[src/rtl/pipe_stage_skid_if.sv]
// Handshake bus for one side of pipe_stage_skid: valid/ready plus control, scalar and vector payload.
// Latency: none, plain bundle of wires.
// Backpressure: ready travels from the slave to the master; every other field travels master to slave.
interface pipe_stage_skid_if #(
  parameter int CW = 10,
  parameter int N  = 32,
  parameter int V  = 256,
  parameter int R  = 5
) ();
  logic          valid;
  logic          ready;
  logic [CW-1:0] ctrl;
  logic [N-1:0]  alu;
  logic [N-1:0]  wd;
  logic [V-1:0]  alu_v;
  logic [V-1:0]  wd_v;
  logic [R-1:0]  wa;

  modport master (output valid, ctrl, alu, wd, alu_v, wd_v, wa, input ready);
  modport slave  (input valid, ctrl, alu, wd, alu_v, wd_v, wa, output ready);
endinterface

[src/rtl/pipe_stage_skid.sv]
// Elastic pipeline stage for the SIMD datapath carrying control bits, scalar and vector words and a write address.
// Latency: 1 cycle from an accepted beat to out_valid when the stage is empty.
// Backpressure: SKID=1 holds up to 2 beats with in_ready decoded from state; SKID=0 holds 1 beat with in_ready = ~out_valid | out_ready.
module pipe_stage_skid #(
  parameter int CW   = 10,
  parameter int N    = 32,
  parameter int V    = 256,
  parameter int R    = 5,
  parameter int SKID = 1,
  parameter int SW   = 16
) (
  input  logic                     clk,
  input  logic                     rst,
  input  logic                     flush,
  input  logic                     clr_stats,
  pipe_stage_skid_if.slave         inIf,
  pipe_stage_skid_if.master        outIf,
  output logic [1:0]               occ,
  output logic [SW-1:0]            stall_cnt
);

  typedef struct packed {
    logic [CW-1:0] ctrl;
    logic [N-1:0]  alu;
    logic [N-1:0]  wd;
    logic [V-1:0]  aluV;
    logic [V-1:0]  wdV;
    logic [R-1:0]  wa;
  } beat_t;

  typedef enum logic [1:0] {
    EMPTY = 2'd0,
    ONE   = 2'd1,
    FULL  = 2'd2
  } state_t;

  state_t        stateQ;
  state_t        stateD;
  beat_t         mainQ;
  beat_t         skidQ;
  beat_t         inBeat;
  logic          inReady;
  logic          outValid;
  logic          inFire;
  logic          outFire;
  logic          loadMain;
  logic          loadSkid;
  logic          mainFromSkid;
  logic [SW-1:0] stallQ;

  assign inBeat  = {inIf.ctrl, inIf.alu, inIf.wd, inIf.alu_v, inIf.wd_v, inIf.wa};
  assign inFire  = inIf.valid & inReady;
  assign outFire = outValid & outIf.ready;

  // With the skid entry the ready depends only on state; without it, a held beat leaving frees the slot this cycle.
  generate
    if (SKID != 0) begin : gSkidReady
      assign inReady = ~rst & (stateQ != FULL);
    end else begin : gPassReady
      assign inReady = ~rst & (~outValid | outIf.ready);
    end
  endgenerate

  // State register: occupancy of the stage.
  always_ff @(posedge clk) begin
    if (rst) stateQ <= EMPTY;
    else     stateQ <= stateD;
  end

  // Next state: flush empties the stage; otherwise follow accepted and emitted beats.
  always_comb begin
    stateD = stateQ;
    if (flush) begin
      stateD = EMPTY;
    end else begin
      case (stateQ)
        EMPTY:   if (inFire) stateD = ONE;
        ONE: begin
          if (inFire && !outFire)      stateD = FULL;
          else if (!inFire && outFire) stateD = EMPTY;
        end
        FULL:    if (outFire) stateD = ONE;
        default: stateD = EMPTY;
      endcase
    end
  end

  // Output decode: valid, occupancy and which register loads on this edge.
  always_comb begin
    outValid     = 1'b0;
    occ          = 2'd0;
    loadMain     = 1'b0;
    loadSkid     = 1'b0;
    mainFromSkid = 1'b0;
    case (stateQ)
      EMPTY: loadMain = inFire;
      ONE: begin
        outValid = 1'b1;
        occ      = 2'd1;
        loadMain = inFire & outFire;
        loadSkid = inFire & ~outFire;
      end
      FULL: begin
        outValid     = 1'b1;
        occ          = 2'd2;
        loadMain     = outFire;
        mainFromSkid = 1'b1;
      end
      default: ;
    endcase
    // A flushed cycle keeps the old payload and drops any beat accepted alongside it.
    if (flush) begin
      loadMain = 1'b0;
      loadSkid = 1'b0;
    end
  end

  // Payload registers: head beat in main, overflow beat in skid; untouched while stalled.
  always_ff @(posedge clk) begin
    if (rst) begin
      mainQ <= '0;
      skidQ <= '0;
    end else begin
      if (loadMain)              mainQ <= mainFromSkid ? skidQ : inBeat;
      if (loadSkid && SKID != 0) skidQ <= inBeat;
    end
  end

  // Stall counter: counts cycles the head beat is blocked, saturating; clear beats increment.
  always_ff @(posedge clk) begin
    if (rst || clr_stats)                                  stallQ <= '0;
    else if (outValid && !outIf.ready && stallQ != '1)     stallQ <= stallQ + SW'(1);
  end

  assign inIf.ready   = inReady;
  assign outIf.valid  = outValid;
  assign outIf.ctrl   = outValid ? mainQ.ctrl : '0;
  assign outIf.alu    = mainQ.alu;
  assign outIf.wd     = mainQ.wd;
  assign outIf.alu_v  = mainQ.aluV;
  assign outIf.wd_v   = mainQ.wdV;
  assign outIf.wa     = mainQ.wa;
  assign stall_cnt    = stallQ;

endmodule

[src/flat_wrapper.sv]
// flat-port wrapper written by rule: the top's interface ports become plain ports
module pipe_stage_skid_flat 
#(
  parameter int CW   = 10,
  parameter int N    = 32,
  parameter int V    = 256,
  parameter int R    = 5,
  parameter int SKID = 1,
  parameter int SW   = 16
)
  (clk, rst, flush, clr_stats, occ, stall_cnt, inIf_valid, inIf_ctrl, inIf_alu, inIf_wd, inIf_alu_v, inIf_wd_v, inIf_wa, inIf_ready, outIf_valid, outIf_ctrl, outIf_alu, outIf_wd, outIf_alu_v, outIf_wd_v, outIf_wa, outIf_ready);
  pipe_stage_skid_if #(.CW(CW), .N(N), .V(V), .R(R)) inIf_i ();
  pipe_stage_skid_if #(.CW(CW), .N(N), .V(V), .R(R)) outIf_i ();
  input  logic clk;
  input  logic rst;
  input  logic flush;
  input  logic clr_stats;
  output logic [1:0] occ;
  output logic [SW-1:0] stall_cnt;
  input wire logic [$bits(inIf_i.valid)-1:0] inIf_valid;
  input wire logic [$bits(inIf_i.ctrl)-1:0] inIf_ctrl;
  input wire logic [$bits(inIf_i.alu)-1:0] inIf_alu;
  input wire logic [$bits(inIf_i.wd)-1:0] inIf_wd;
  input wire logic [$bits(inIf_i.alu_v)-1:0] inIf_alu_v;
  input wire logic [$bits(inIf_i.wd_v)-1:0] inIf_wd_v;
  input wire logic [$bits(inIf_i.wa)-1:0] inIf_wa;
  output wire logic [$bits(inIf_i.ready)-1:0] inIf_ready;
  output wire logic [$bits(outIf_i.valid)-1:0] outIf_valid;
  output wire logic [$bits(outIf_i.ctrl)-1:0] outIf_ctrl;
  output wire logic [$bits(outIf_i.alu)-1:0] outIf_alu;
  output wire logic [$bits(outIf_i.wd)-1:0] outIf_wd;
  output wire logic [$bits(outIf_i.alu_v)-1:0] outIf_alu_v;
  output wire logic [$bits(outIf_i.wd_v)-1:0] outIf_wd_v;
  output wire logic [$bits(outIf_i.wa)-1:0] outIf_wa;
  input wire logic [$bits(outIf_i.ready)-1:0] outIf_ready;
  assign inIf_i.valid = inIf_valid;
  assign inIf_i.ctrl = inIf_ctrl;
  assign inIf_i.alu = inIf_alu;
  assign inIf_i.wd = inIf_wd;
  assign inIf_i.alu_v = inIf_alu_v;
  assign inIf_i.wd_v = inIf_wd_v;
  assign inIf_i.wa = inIf_wa;
  assign inIf_ready = inIf_i.ready;
  assign outIf_valid = outIf_i.valid;
  assign outIf_ctrl = outIf_i.ctrl;
  assign outIf_alu = outIf_i.alu;
  assign outIf_wd = outIf_i.wd;
  assign outIf_alu_v = outIf_i.alu_v;
  assign outIf_wd_v = outIf_i.wd_v;
  assign outIf_wa = outIf_i.wa;
  assign outIf_i.ready = outIf_ready;
  pipe_stage_skid #(.CW(CW), .N(N), .V(V), .R(R), .SKID(SKID), .SW(SW)) u_core (.clk(clk), .rst(rst), .flush(flush), .clr_stats(clr_stats), .inIf(inIf_i), .outIf(outIf_i), .occ(occ), .stall_cnt(stall_cnt));
endmodule
[config.mk]
export PLATFORM = asap7
export DESIGN_NAME = pipe_stage_skid_flat
export DESIGN_NICKNAME = d
export VERILOG_FILES = /design/src/rtl/pipe_stage_skid_if.sv /design/src/rtl/pipe_stage_skid.sv /design/src/flat_wrapper.sv
export SDC_FILE = /design/constraint.sdc
export NUM_CORES = 2
export LEC_CHECK = 0
export BUFFER_PORTS_ARGS = -buffer_cell BUFx4_ASAP7_75t_R
export CAP_MARGIN = 30
export CORE_MARGIN = 1
export CORE_UTILIZATION = 40
export CORNER = BC
export CTS_BUF_LIST = BUFx4_ASAP7_75t_R
export DETAILED_ROUTE_END_ITERATION = 8
export GPL_ROUTABILITY_DRIVEN = 0
export GPL_TIMING_DRIVEN = 0
export HOLD_SLACK_MARGIN = 8.0
export PLACE_DENSITY = 0.64
export SYNTH_ARGS = -nofsm -noshare
export SYNTH_HDL_FRONTEND = slang
export SYNTH_SLANG_ARGS = --single-unit
[constraint.sdc]
# times in ps, capacitances in fF
create_clock -name clk -period 350 [get_ports clk]
set_input_delay 70 -clock clk [delete_from_list [all_inputs] [get_ports clk]]
set_output_delay 70 -clock clk [all_outputs]
set_load 5 [all_outputs]
==> reports/results.tsv <==
stage	metric	value	unit
outcome	outcome	finished clean	
pwr	Leakage	0.798	uW
final_layout	Area Overhead vs Synth	33.3	%
sta	fmax	3050	MHz
setup_path	CP Launch Point	u_core.stateQ[1]	
setup_path	type of origin of the critical path	flop	
min_path	worst hold start	inIf_wd_v[14]	
routing	total number of vias	84209	
die	starting density of the core	40.3	%
grt	GRT Resource Usage Total	14.5	%
min_path	Hold Path Depth	4	
logic_synthesis	complex-gate fraction of the synthesized area	31.1	%
sta	setup violators final	0	
logic_synthesis	sequential fraction of the synthesis area	38.8	%
pwr	maximum VDD drop	3.73	mV
sta	Worst Skew	10.0	ps
setup_path	crit-path max FO	10	
logic_synthesis	Seq cells post-synth	1200	
logic_synthesis	Distinct cells, synth	29	
die	chip width	49.5	um
pwr	Switch Pwr	3180	uW
logic_synthesis	leading area contributor after synthesis	DFFHQNx1	
clocking	Clock Pin Slew Worst Setup and Hold Paths	14	ps
sta	Slew headroom	65.1	%
logic_synthesis	Adder-Cell Fraction of Synth Area	0	%
clocking	CTS HTree Levels	4	
final_layout	ratio of cells with drive above 1 in the final layout	55.1	%
routing	M4 routed WL	5150	um
die	DIE HEIGHT	49.5	um
logic_synthesis	main flop type after synthesis	DFFHQNx1	
setup_path	Worst setup EP type	output port	
clocking	CTS sink count	1200	
pwr	Seq pwr share	46.0	%
sta	fin crit share	93.6	%
sta	Tightest Pin Transition	112	ps
routing	via density per instance	7.52	
setup_path	worst reg-to-reg path cell count	9	
routing	M2 Routed Length	10200	um
setup_path	reg2reg end	u_core.outIf.wd_v[222]	
routing	antenna viol nets, final	0	
grt	total gr overflow	0	
placed_design	DP HPWL	22400	um
sta	Min Clock Period, post-route	328	ps
pwr	P per Cell Area	9850	nW/um^2
sta	Setup TNS	0	ps
setup_path	reg-to-reg startpoint	u_core.stateQ[0]	
final_layout	# nets final	11224	
routing	Starting DRT DRC Count	2962	
final_layout	commonest non-fill, non-tap cells in the layout	BUFx2 (3,031), BUFx4 (1,503), INVx1 (1,205)	
sta	RSZ-0062 raised after global routing	no	
sta	final slew viol count	0	
grt	M3 Usage GRT	27.8	%
clocking	TritonCTS buffer count	209	
clocking	TritonCTS clock tree	built	
grt	M2 global-route usage	31.6	%
logic_synthesis	Post-Syn Area	902	um^2
grt	largest net degree at the start of global routing	28	
die	DIE AREA	2450	um^2
setup_path	r2r setup slk	34	ps
logic_synthesis	Synth warnings	1	
final_layout	Final Non-Filler Cells	11205	
placed_design	IO Port Bufs	1205	
setup_path	kind of critical path	reg2out	
grt	vias in the first global route	75716	
die	num ports	1208	
routing	M3 routed WL	13900	um
die	CORE AREA	2240	um^2
routing	DR WL/cell	2.76	um
logic_synthesis	xor and xnor area share after synthesis	0.0178	%
clocking	Clk Latency, worst-skew pair	105	ps
final_layout	fill count	11804	
clocking	CTS Buffer Depth	3	
die	Cell Rows	175	
logic_synthesis	Synth area leaders	DFFHQNx1 (39%), OA211x2 (15%), BUFx2 (10%)	
sta	final hold vios	0	
min_path	Hold EP	u_core.skidQ[19]	
grt	first-pass GRT wire length	44300	um
grt	grt peak-use layer	M2	
logic_synthesis	Async S/R FF share, synth	0	%
pwr	Net Sw Frac	26.8	%
job	Max-Cap Viols	0	
logic_synthesis	Mapped Cells	7431	
placed_design	placed instance count	9074	
routing	First-pass DRT Iterations	6	
logic_synthesis	simple-gate area share of the yosys netlist	12.2	%
final_layout	Antenna diodes	0	
setup_path	CP required	280	ps
final_layout	commonest non-fill, non-tap cell in the layout	BUFx2	
setup_path	CP arrival	258	ps
routing	Post-Route WL	30900	um
clocking	Root Driver	BUFx4	
logic_synthesis	Synth Net Count	8028	
routing	drc violations	0	
logic_synthesis	Avg Cell Area, Syn	0.121	um^2
pwr	Internal	8670	uW
pwr	Comb power frac	19.3	%
pwr	Clock Power Share	34.6	%
logic_synthesis	top cell type's share of synthesized area	38.8	%
min_path	HP Class	in2reg	
logic_synthesis	largest family of logic cells by synthesized area	compound AO/OA/AOI/OAI gates	
grt	M4 global-route usage	7.24	%
[synth_stat cells (all sizes together) (7+ instances only)]
master and number:
AO31 8, NOR2 19, BUF 1377, OA211 1190
AO221 591, OA21 7, AO21 595, INV 1207
NAND2 595, OR3 599, DFFHQN 1200, OR4 9
[power by group through the flow]
stage | Sequential, uW | Combinational (uW) | Clock (uW)
detailed placement | 5620 | 1930 | 0
global placement | 5620 | 1930 | 0
floorplan | 5620 | 1210 | 0
global route | 5460 | 2360 | 4320
CTS | 5460 | 2280 | 4110
finish | 5460 | 2290 | 4100
[how the worst max path moves through the flow]
stage	end	slack, ps	cells after the start
after detailed placement	u_core.outIf.wd_v[155]	-9	7
after global routing	outIf_ctrl[2]	5	5
after floorplan	u_core.skidQ[175]	101	9
after global placement	u_core.outIf.wd_v[236]	-6	7
final	outIf_ctrl[3]	22	5
after CTS	u_core.outIf.wd_v[199]	8	7
[registers in the layout (all words and copies together), names as in the netlist]
signal              count
u_core.mainQ           10
u_core.outIf.alu       32
u_core.outIf.alu_v    256
u_core.outIf.wa         5
u_core.outIf.wd        32
u_core.outIf.wd_v     256
u_core.skidQ          591
u_core.stall_cnt       16
u_core.stateQ           2
[cell type report]
cell class                      instances  area (um^2)  share of cell area, %
Multi-Input combinational cell       3647          391                   32.5
Sequential cell                      1200          350                   29.1
Timing Repair Buffer                 2988          253                   21.1
Buffer                               1374          109                   9.03
Inverter                             1207         52.9                   4.40
Clock buffer                          298         30.4                   2.53
Tap cell                              438         12.8                   1.06
Clock inverter                         53         4.14                  0.344
[layer usage]
metal	share of wire, %	vias to the layer above
M1	-	31663
M2	33	43691
M3	45	7530
M4	17	1289
M5	5.3	30
M6	0.078	6
M7	0	-
[critical path, stage by stage, from the launching register on]
cell	delay [ps]
DFFHQNx1	49
BUFx6f	19
XNOR2x2	28
BUFx4f	21
NOR2x1	14
BUFx4	24
[kinds of logic (layout without fill, tap and decap cells)]
group                     count (synthesis)  count (layout)
xor gates and xnor gates                  1               1
AOI/OAI and AO/OA                      2398            2398
buffers and inverters                  2584            5920
and+or+nand+nor                        1248            1248
DFF                                    1200            1200
[repair_timing]
action | CTS | global route
gates resized for setup | 13 | 0
pin swaps | 1 | 1
hold endpoints to repair | 1062 | 0
endpoints found under the setup margin | 231 | 199
setup buffers | 7 | 1
hold buffers | 1775 | 0
[stage by stage]
step                      util (%)  setup slack, ps  area [um^2]  power (uW)  hold WS, ps
after floorplan                  -              101          902        6830         40.7
after global placement        46.3            -5.77         1040        7550         43.5
after detailed placement      46.3            -8.53         1040        7550         43.9
after CTS                     53.7             7.75         1200       11800         8.13
after global routing          53.7             4.88         1200       12100         9.37
final                         53.7             22.2         1200       11900         23.4
Power figures use the tool's default switching activity.
